===== config.mk =====
export PLATFORM = ihp-sg13g2
export DESIGN_NAME = bit_balancer_pipe
export DESIGN_NICKNAME = d
export VERILOG_FILES = /design/src/rtl/bit_balancer_pkg.sv /design/src/rtl/popcount_tree.sv /design/src/rtl/bit_balancer_pipe.sv
export SDC_FILE = /design/constraint.sdc
export NUM_CORES = 1
export LEC_CHECK = 0
export ABC_AREA = 1
export ABC_CLOCK_PERIOD_IN_PS = 3400
export BUFFER_PORTS_ARGS = -buffer_cell sg13g2_buf_1
export CAP_MARGIN = 10
export CORE_MARGIN = 35
export CORE_UTILIZATION = 62
export CTS_CLUSTER_SIZE = 5
export DETAILED_ROUTE_END_ITERATION = 6
export GPL_TIMING_DRIVEN = 0
export PLACE_DENSITY = 0.93
export SETUP_SLACK_MARGIN = 0.05
export SLEW_MARGIN = 40
export SYNTH_ARGS = -nofsm -noshare
export SYNTH_HDL_FRONTEND = slang
export SYNTH_SLANG_ARGS = --single-unit

===== constraint.sdc =====
create_clock -name clk -period 3.4 [get_ports clk]
set_input_delay 0.51 -clock clk [delete_from_list [all_inputs] [get_ports clk]]
set_output_delay 0.51 -clock clk [all_outputs]
set_load 0.01 [all_outputs]

===== src/rtl/bit_balancer_pkg.sv =====
// Shared constants and helpers for the bit balancer pipeline.
package bit_balancer_pkg;

    localparam logic MODE_ONES  = 1'b0;
    localparam logic MODE_ZEROS = 1'b1;

    // Bits needed to hold a count of 0..w.
    function automatic int unsigned cnt_width(input int unsigned w);
        return $clog2(w + 1);
    endfunction

    // min(a + b, max) evaluated without wrap-around.
    function automatic logic [31:0] sat_add(input logic [31:0] a, input logic [31:0] b,
                                            input logic [31:0] max);
        logic [32:0] s;
        s = {1'b0, a} + {1'b0, b};
        return (s > {1'b0, max}) ? max : s[31:0];
    endfunction

    // True when a + b would exceed max.
    function automatic logic add_ovf(input logic [31:0] a, input logic [31:0] b,
                                     input logic [31:0] max);
        logic [32:0] s;
        s = {1'b0, a} + {1'b0, b};
        return s > {1'b0, max};
    endfunction

endpackage


===== src/rtl/popcount_tree.sv =====
// Combinational population count built as a balanced binary adder tree.
module popcount_tree #(
    parameter int unsigned W = 4
) (
    input  logic [W-1:0]           bits_i,
    output logic [$clog2(W+1)-1:0] count_o
);

    localparam int unsigned OW = $clog2(W + 1);

    if (W == 1) begin : g_leaf
        assign count_o = bits_i;
    end else begin : g_node
        localparam int unsigned LW  = (W + 1) / 2;
        localparam int unsigned HW  = W / 2;
        localparam int unsigned LOW = $clog2(LW + 1);
        localparam int unsigned HOW = $clog2(HW + 1);

        logic [LOW-1:0] lo_cnt;
        logic [HOW-1:0] hi_cnt;

        popcount_tree #(.W(LW)) u_lo (
            .bits_i  (bits_i[LW-1:0]),
            .count_o (lo_cnt)
        );

        popcount_tree #(.W(HW)) u_hi (
            .bits_i  (bits_i[W-1:LW]),
            .count_o (hi_cnt)
        );

        assign count_o = OW'(lo_cnt) + OW'(hi_cnt);
    end

endmodule


===== src/rtl/bit_balancer_pipe.sv =====
// Two-stage ones/zeros counter with per-word disparity and a saturating per-frame total.
module bit_balancer_pipe
    import bit_balancer_pkg::*;
#(
    parameter int unsigned WIDTH = 8,
    parameter int unsigned ACC_W = 16,
    parameter int unsigned CNT_W = cnt_width(WIDTH)
) (
    input  logic                    clk,
    input  logic                    reset,
    input  logic                    in_valid,
    input  logic [WIDTH-1:0]        in_data,
    input  logic                    in_last,
    input  logic                    mode,
    output logic                    out_valid,
    output logic [CNT_W-1:0]        out_count,
    output logic signed [CNT_W:0]   out_disparity,
    output logic                    out_balanced,
    output logic                    frame_valid,
    output logic [ACC_W-1:0]        frame_total,
    output logic [ACC_W-1:0]        frame_words,
    output logic                    frame_sat
);

    localparam int unsigned LO_W  = (WIDTH + 1) / 2;
    localparam int unsigned HI_W  = WIDTH / 2;
    localparam int unsigned LO_CW = cnt_width(LO_W);
    localparam int unsigned HI_CW = cnt_width(HI_W);
    localparam int unsigned DSP_W = CNT_W + 1;
    localparam logic [ACC_W-1:0] ACC_MAX = '1;

    logic [LO_CW-1:0] lo_cnt, s1_lo_q;
    logic [HI_CW-1:0] hi_cnt, s1_hi_q;
    logic             s1_valid_q, s1_last_q, s1_mode_q;

    logic [CNT_W-1:0] ones, zeros, count_d, count_q;
    logic [DSP_W-1:0] disp_d, disp_q;
    logic             bal_d, bal_q;
    logic             valid_q, last_q;

    logic [ACC_W-1:0] acc_q, wcnt_q, acc_sum, wcnt_inc;
    logic             sat_q, acc_ovf;
    logic             ftot_valid_q, fsat_q;
    logic [ACC_W-1:0] ftot_q, fwords_q;

    popcount_tree #(.W(LO_W)) u_pop_lo (
        .bits_i  (in_data[LO_W-1:0]),
        .count_o (lo_cnt)
    );

    popcount_tree #(.W(HI_W)) u_pop_hi (
        .bits_i  (in_data[WIDTH-1:LO_W]),
        .count_o (hi_cnt)
    );

    // Stage 1: register half counts and the word qualifiers.
    always_ff @(posedge clk) begin
        if (reset) begin
            s1_valid_q <= 1'b0;
            s1_last_q  <= 1'b0;
            s1_mode_q  <= MODE_ONES;
            s1_lo_q    <= '0;
            s1_hi_q    <= '0;
        end else begin
            s1_valid_q <= in_valid;
            s1_last_q  <= in_valid & in_last;
            s1_mode_q  <= mode;
            s1_lo_q    <= lo_cnt;
            s1_hi_q    <= hi_cnt;
        end
    end

    // Stage 2 combine: total ones, selected count, disparity and balance.
    always_comb begin
        ones    = CNT_W'(s1_lo_q) + CNT_W'(s1_hi_q);
        zeros   = CNT_W'(WIDTH) - ones;
        count_d = (s1_mode_q == MODE_ZEROS) ? zeros : ones;
        disp_d  = {ones, 1'b0} - DSP_W'(WIDTH);
        bal_d   = ({ones, 1'b0} == DSP_W'(WIDTH));
    end

    // Stage 2 registers; data only loads on valid words so it holds across bubbles.
    always_ff @(posedge clk) begin
        if (reset) begin
            valid_q <= 1'b0;
            last_q  <= 1'b0;
            count_q <= '0;
            disp_q  <= '0;
            bal_q   <= 1'b0;
        end else begin
            valid_q <= s1_valid_q;
            last_q  <= s1_last_q;
            if (s1_valid_q) begin
                count_q <= count_d;
                disp_q  <= disp_d;
                bal_q   <= bal_d;
            end
        end
    end

    // Saturating next values for the running frame total and word count.
    always_comb begin
        acc_sum  = ACC_W'(sat_add(32'(acc_q), 32'(count_q), 32'(ACC_MAX)));
        acc_ovf  = add_ovf(32'(acc_q), 32'(count_q), 32'(ACC_MAX));
        wcnt_inc = ACC_W'(sat_add(32'(wcnt_q), 32'd1, 32'(ACC_MAX)));
    end

    // Running accumulator; a closing word restarts it for the next frame.
    always_ff @(posedge clk) begin
        if (reset) begin
            acc_q  <= '0;
            wcnt_q <= '0;
            sat_q  <= 1'b0;
        end else if (valid_q) begin
            if (last_q) begin
                acc_q  <= '0;
                wcnt_q <= '0;
                sat_q  <= 1'b0;
            end else begin
                acc_q  <= acc_sum;
                wcnt_q <= wcnt_inc;
                sat_q  <= sat_q | acc_ovf;
            end
        end
    end

    // Frame results: one-cycle pulse, values held until the next frame closes.
    always_ff @(posedge clk) begin
        if (reset) begin
            ftot_valid_q <= 1'b0;
            ftot_q       <= '0;
            fwords_q     <= '0;
            fsat_q       <= 1'b0;
        end else begin
            ftot_valid_q <= valid_q & last_q;
            if (valid_q && last_q) begin
                ftot_q   <= acc_sum;
                fwords_q <= wcnt_inc;
                fsat_q   <= sat_q | acc_ovf;
            end
        end
    end

    assign out_valid     = valid_q;
    assign out_count     = count_q;
    assign out_disparity = $signed(disp_q);
    assign out_balanced  = bal_q;
    assign frame_valid   = ftot_valid_q;
    assign frame_total   = ftot_q;
    assign frame_words   = fwords_q;
    assign frame_sat     = fsat_q;

endmodule


==> results.py, run 1 <==
metrics = {
    "run_status": {
        "outcome": "finished, violations left",
        "violations": "fanout limit",
    },
    "global_routing": {
        "metal2_usage_pct": 15.9,
        "grt_max_degree": 17,
        "grt_first_pass_wirelength_um": 24000,
        "grtUsagemetal4_pct": 0.221,
        "grt.total_usage_pct": 6.24,
        "grt_use_metal3_pct": 9.53,
        "busiest_layer": "Metal2",
        "antenna_found_initial": 0,
        "grt_pass1_vias": 3600,
        "gr-total-overflow": 0,
    },
    "clock_network": {
        "cts_resized": 0,
        "cts_tree": "built",
        "clk_pin_slew_ns": 0.03,
        "cts_buffers": 17,
        "cts-htree-levels": 4,
        "clock_path_buffers": 2,
        "clk_latency_ns": 0.34,
        "cts_setup_buffers": 0,
        "cts_hold_buf": 0,
        "root_buffer": "buf_4",
        "clock-sinks": 86,
    },
    "power_and_ir_drop": {
        "p_leak_uw": 0.207,
        "peakVddDrop_v": 0.00512,
        "power_density_mw_per_mm2": 225,
    },
    "worst_setup_path": {
        "path_cells": "nand2_2 -> o21ai_1 -> nand2_2 -> nand2_2 -> nand2_2 -> nand2_2 -> nand4_1 -> nor3_2 -> nand3_1 -> nor2_2 -> nand2_2 -> buf_8 -> buf_1 -> o21ai_1 -> nand2_2 -> a21oi_2",
        "r2r_slack_ns": 1.14,
        "timing.rr.end": "acc_q[9]",
        "startpoint": "out_count[0]",
        "cp_max_fo": 8,
        "worstSetupPathType": "flip-flop to flip-flop",
        "crit_path_max_incr_delay_ns": 0.26,
        "crit_path_end_kind": "flip-flop",
        "critPathMostFrequentCell": "nand2_2",
        "required_ns": 3.61,
        "slowest_stage": "dfrbpq_1",
        "start_kind": "flip-flop",
        "cp-endpoint": "acc_q[9]",
        "reg2reg_depth": 16,
        "reg2reg_from": "out_count[0]",
        "cp.arrival_ns": 2.47,
    },
    "logic_synthesis": {
        "synthCells": 512,
        "synth_area_leader_cell": "dfrbpq_1",
        "ys_types": 29,
        "ys_ff_latch": 86,
        "yosysWarnings": 1,
        "synthTopCellsByArea": "dfrbpq_1 (54%), nand2_1 (10%), o21ai_1 (7.9%), inv_1 (4.3%), a21oi_1 (4.3%)",
        "yosysSeqAreaShare_pct": 54.2,
        "synth_top_cell_area_share_pct": 54.2,
        "syn_area_per_cell_um2": 15.2,
        "synth_area_mm2": 0.00777,
    },
    "sta": {
        "drv_slew": 0,
        "hold_viol": 0,
        "max_slew_margin_pct": 87.5,
        "tns_ns": 0,
        "min_period_ns": 2.26,
        "drv_fanout": 1,
        "timing.final.crit_share_pct": 66.4,
        "setup_viol": 0,
        "worst_slew_pin_slew_ns": 0.314,
        "finClkSkew_ns": 0.00780,
        "rsz0062_at_grt": "no",
        "fmax_ghz": 0.443,
    },
    "placement": {
        "numPortBuffers": 55,
        "dp_hpwl_um": 12400,
        "place_congestion": 0.518,
    },
    "cells_and_area": {
        "drive_gt1_share_pct": 9.01,
        "multi_input_area_mm2": 0.00302,
        "regArea_mm2": 0.00421,
        "diodes": 0,
        "fillers": 475,
        "area_growth_pct": 20.7,
        "num-nets-final": 704,
        "fin_util_pct": 79.3,
    },
    "floorplanning": {
        "die_area_mm2": 0.0331,
        "rows": 28,
        "start_util_pct": 65.7,
        "core_mm2": 0.0118,
        "nWellTaps": 0,
        "die-height_um": 182,
        "ios": 58,
        "die_width_um": 182,
    },
    "drt": {
        "drc": 0,
        "drt_iter0_drc": 203,
        "wirelength_um": 15400,
        "firstDrtPassIters": 5,
        "wl_metal2_um": 8220,
        "viasPerCell": 5.29,
        "ant_nets": 0,
        "vias": 3700,
        "avgRoutedWirePerCell_um": 22.1,
        "dr_wl_metal3_um": 6490,
        "wl_metal4_um": 710,
    },
    "worst_hold_path": {
        "hold_class": "flip-flop to flip-flop",
    },
    "job": {
        "drv_cap": 0,
    },
}
-- power breakdown --
part	internal, uW	switching (uW)
registers	1380	7.78
clock network	364	263
logic	27.9	63.1
total	1780	334
-- registers in the layout, summed over array words and instances (netlist names), 3 cells and up --
name and cells:
frame_total 16, acc_q 16, frame_words 16, s1_lo_q 3, out_disparity 3, wcnt_q 16, s1_hi_q 3, out_count 4
-- cell type report --
type                       instances  area share, %
sequential                        86           44.9
multi-input combinational        340           32.2
tie                               87           6.73
timing repair buffer              75           5.80
clock buffer                      17           4.18
inverter                          62           3.60
buffer                            22           1.99
clock inverter                    10          0.580
-- cell families after synthesis --
group | after synthesis | share of synthesized area (%)
flip-flops | 86 | 54.2
other | 2 | 0.187
XOR/XNOR | 14 | 2.61
buffers and inverters | 84 | 6.74
AND/OR/NAND/NOR | 213 | 22.6
AO/OA/AOI/OAI | 113 | 13.7
-- synth_stat cells --
library cell	n
a21oi_1	37
a21oi_2	7
a22oi_1	1
and2_1	5
buf_1	18
buf_2	2
buf_4	1
buf_8	1
dfrbpq_1	86
inv_1	62
nand2_1	110
nand2_2	25
nand2b_1	2
nand3_1	8
nand3b_1	1
nand4_1	2
nor2_1	37
nor2_2	3
nor2b_1	8
nor2b_2	6
nor3_1	3
nor3_2	1
nor4_1	1
o21ai_1	68
or2_1	1
tiehi	1
tielo	1
xnor2_1	7
xor2_1	7
-- worst max-delay path: cells and delay by family (launching register included) --
kind / cells / cell delay [ns]
and+or+nand+nor: 11 / 1.22
AOI/OAI and AO/OA: 3 / 0.39
buffers and inverters: 2 / 0.26
DFF: 1 / 0.26
-- worst min path at each step --
stage / cells after the start / start / end / slack [ns]
final: 1 / s1_last_q / last_q / 0.26
after global routing: 1 / s1_last_q / last_q / 0.29
after global placement: 1 / s1_last_q / last_q / 0.25
after detailed placement: 1 / s1_last_q / last_q / 0.25
after CTS: 1 / s1_last_q / last_q / 0.27
after floorplan: 1 / s1_last_q / last_q / 0.25
-- per-stage QoR --
| step | cells | instance area [um2] | hold slack (ns) | total power, uW | setup slack [ns] |
|---|---|---|---|---|---|
| 6_report | 699 | 9380 | 0.264 | 2110 | 1.14 |
| 3_3_place_gp | 652 | 8790 | 0.251 | 1490 | 1.48 |
| 2_1_floorplan | 597 | 8390 | 0.246 | 1470 | 1.70 |
| 4_1_cts | 699 | 9380 | 0.266 | 2120 | 1.17 |
| 5_1_grt | 699 | 9380 | 0.287 | 2160 | 0.958 |
| 3_5_place_dp | 672 | 8940 | 0.251 | 1500 | 1.22 |
-- cells in the final DEF, fill, tap and decap left out, types with 2 or more instances in the layout --
master | netlist | routed
nand2_1 | 110 | 110
nor2_2 | 3 | 3
tiehi | 1 | 86
xnor2_1 | 7 | 7
a21oi_1 | 37 | 37
dfrbpq_1 | 86 | 86
nor3_1 | 3 | 3
nor2b_2 | 6 | 6
buf_1 | 18 | 93
nand2b_1 | 2 | 2
a21oi_2 | 7 | 7
buf_8 | 1 | 17
xor2_1 | 7 | 7
o21ai_1 | 68 | 68
nor2b_1 | 8 | 8
nand3_1 | 8 | 8
nor2_1 | 37 | 37
buf_4 | 1 | 2
inv_1 | 62 | 72
and2_1 | 5 | 5
nand2_2 | 25 | 25
buf_2 | 2 | 2
nand4_1 | 2 | 2
-- layer usage --
layer	share of wire (%)	up-vias
Metal1	-	1958
Metal2	53	1619
Metal3	42	123
Metal4	4.6	0
Metal5	0	-
Power figures use the tool's default switching activity.
==> inputs of run 2 (changes only) <==
--- a/config.mk
+++ b/config.mk
@@ -6,15 +6,15 @@
 export NUM_CORES = 1
 export LEC_CHECK = 0
 export ABC_AREA = 1
-export ABC_CLOCK_PERIOD_IN_PS = 3400
+export ABC_CLOCK_PERIOD_IN_PS = 2000
 export BUFFER_PORTS_ARGS = -buffer_cell sg13g2_buf_1
 export CAP_MARGIN = 10
 export CORE_MARGIN = 35
-export CORE_UTILIZATION = 62
+export CORE_UTILIZATION = 52
 export CTS_CLUSTER_SIZE = 5
 export DETAILED_ROUTE_END_ITERATION = 6
 export GPL_TIMING_DRIVEN = 0
-export PLACE_DENSITY = 0.93
+export PLACE_DENSITY = 0.84
 export SETUP_SLACK_MARGIN = 0.05
 export SLEW_MARGIN = 40
 export SYNTH_ARGS = -nofsm -noshare
==> constraint.sdc (replaced) <==
create_clock -name clk -period 2 [get_ports clk]
set_input_delay 0.3 -clock clk [delete_from_list [all_inputs] [get_ports clk]]
set_output_delay 0.3 -clock clk [all_outputs]
set_load 0.01 [all_outputs]
==> run 2 against run 1 <==
The flow still finishes with violations (fanout limit). Total power rose by 70%. Clock-buffer cell count stayed put. Worst setup slack worse by 1.0 ns. Sequential power rose by 71%. Largest cell class unchanged. Largest power group unchanged.
==> results.py, run 2 (synthesis results as in run 1) <==
metrics = {
    "run_status": {
        "outcome": "finished, violations left",
        "violations": "fanout limit",
    },
    "drt": {
        "dr_wl_metal3_um": 6560,
        "wl_metal2_um": 8280,
        "wl_metal4_um": 1040,
        "drc": 0,
        "vias": 3842,
        "avgRoutedWirePerCell_um": 21.7,
        "wirelength_um": 15900,
        "ant_nets": 0,
        "firstDrtPassIters": 4,
        "drt_iter0_drc": 168,
        "viasPerCell": 5.26,
    },
    "cells_and_area": {
        "num-nets-final": 736,
        "fin_cells": 731,
        "final_common_cell": "buf_1",
        "mostFrequentLayoutCells": "buf_1 (121), nand2_1 (109), tiehi (86)",
        "multi_input_area_mm2": 0.00303,
        "regArea_mm2": 0.00422,
        "fillers": 700,
        "area_growth_pct": 25.0,
        "fin_util_pct": 68.0,
        "diodes": 0,
        "drive_gt1_share_pct": 10.3,
    },
    "sta": {
        "rsz0062_at_grt": "yes",
        "fmax_ghz": 0.525,
        "drv_fanout": 1,
        "min_period_ns": 1.91,
        "max_slew_margin_pct": 87.6,
        "timing.final.crit_share_pct": 95.3,
        "finClkSkew_ns": 0.00715,
        "hold_viol": 0,
        "setup_viol": 0,
        "drv_slew": 0,
        "worst_slew_pin_slew_ns": 0.311,
    },
    "job": {
        "drv_cap": 0,
    },
    "clock_network": {
        "clock-sinks": 86,
        "cts_buffers": 17,
        "clk_pin_slew_ns": 0.04,
        "cts_tree": "built",
        "clk_latency_ns": 0.34,
        "cts_hold_buf": 0,
        "cts-htree-levels": 4,
        "root_buffer": "buf_4",
        "clock_path_buffers": 2,
    },
    "power_and_ir_drop": {
        "p_leak_uw": 0.333,
        "totalPowerFinal_uw": 3580,
        "power_density_mw_per_mm2": 369,
        "peakVddDrop_v": 0.00522,
    },
    "worst_setup_path": {
        "crit_path_max_incr_delay_ns": 0.20,
        "timing.rr.end": "wcnt_q[6]",
        "reg2reg_from": "wcnt_q[1]",
        "slowest_stage": "dfrbpq_2",
        "r2r_slack_ns": 0.09,
        "startpoint": "wcnt_q[1]",
        "required_ns": 2.21,
        "start_kind": "flip-flop",
        "path_cells": "nand2_2 -> nor2b_2 -> nand2_2 -> nor2b_2 -> nand2_2 -> nor2b_2 -> nand2_2 -> nor2b_2 -> nand2_2 -> nor2b_2 -> nand2_2 -> nor2b_2 -> nand2_2 -> nor2_2 -> nand2_2 -> buf_8 -> buf_16 -> o21ai_1 -> nand2_1 -> a21oi_2",
        "cp_max_fo": 8,
        "cp.arrival_ns": 2.12,
        "reg2reg_depth": 20,
        "cp-endpoint": "wcnt_q[6]",
        "critPathMostFrequentCell": "nand2_2",
        "worstSetupPathType": "flip-flop to flip-flop",
        "crit_path_end_kind": "flip-flop",
    },
    "floorplanning": {
        "die_width_um": 192,
        "nWellTaps": 0,
        "start_util_pct": 54.4,
        "die_area_mm2": 0.0370,
        "die-height_um": 192,
        "core_mm2": 0.0143,
        "rows": 31,
        "ios": 58,
    },
    "global_routing": {
        "antenna_found_initial": 0,
        "grt_first_pass_wirelength_um": 24300,
        "grt_pass1_vias": 3711,
        "grt.total_usage_pct": 5.75,
        "gr-total-overflow": 0,
        "grt_max_degree": 17,
    },
    "worst_hold_path": {
        "worstHoldStart": "in_last",
        "hold_class": "primary input to flip-flop",
    },
    "placement": {
        "dp_hpwl_um": 12300,
        "numPortBuffers": 55,
        "dp_cells": 672,
        "place_congestion": 0.509,
    },
}
## run 2: cell count changes in the layout (fill, tap and decap cells not counted), sizes merged
cell,change
buf,+32
## run 2: worst min path at each step
| stage | to | depth (start not counted) |
|---|---|---|
| after detailed placement | last_q | 1 |
| final | s1_last_q | 2 |
| after CTS | s1_last_q | 2 |
| after global placement | last_q | 1 |
| after global routing | s1_last_q | 2 |
| after floorplan | last_q | 1 |
## run 2: power by group
group          internal [uW]  switching [uW]  total, uW
Combinational           48.7             108        156
Clock                    618             441       1060
Sequential              2360            12.6       2370
## run 2: worst max-delay path: cells and delay by family (launching register included)
kind / cells / cell delay (ns)
AND/OR/NAND/NOR: 16 / 1.27
flip-flops: 1 / 0.20
buffers and inverters: 2 / 0.18
AO/OA/AOI/OAI: 2 / 0.15
## run 2: what timing repair did
| action | in CTS | in global routing |
|---|---|---|
| endpoints found under the setup margin | 39 | 52 |
| setup buffers | 9 | 23 |
| resized for setup | 5 | 14 |
| endpoints found under the hold margin | 0 | 0 |
| pin swaps | 5 | 10 |
## run 2: per-stage QoR
| step | setup TNS (ns) | setup slack, ns | hold WS [ns] | area [um2] |
|---|---|---|---|---|
| floorplan | 0 | 0.297 | 0.246 | 8390 |
| detailed placement | -3.80 | -0.169 | 0.249 | 8940 |
| finish | 0 | 0.0938 | 0.110 | 9720 |
| global route | -0.141 | -0.0418 | 0.0829 | 9720 |
| CTS | 0 | 0.0527 | 0.0931 | 9460 |
| global placement | 0 | 0.0572 | 0.249 | 8790 |
## run 2: routing by layer
metal / track usage, % / vias to the layer above / part of all wire (%)
Metal1: - / 2029 / -
Metal2: 14.8 / 1680 / 52
Metal3: 8.58 / 133 / 41
Metal4: 0.297 / 0 / 6.6
Metal5: 0 / - / 0
## run 2: cell type report
class | count | share of cell area (%)
Sequential cell | 86 | 43.5
Multi-Input combinational cell | 340 | 31.2
Timing Repair Buffer | 107 | 8.74
Tie cell | 87 | 6.50
Clock buffer | 17 | 4.03
Inverter | 62 | 3.47
Buffer | 22 | 2.02
Clock inverter | 10 | 0.560
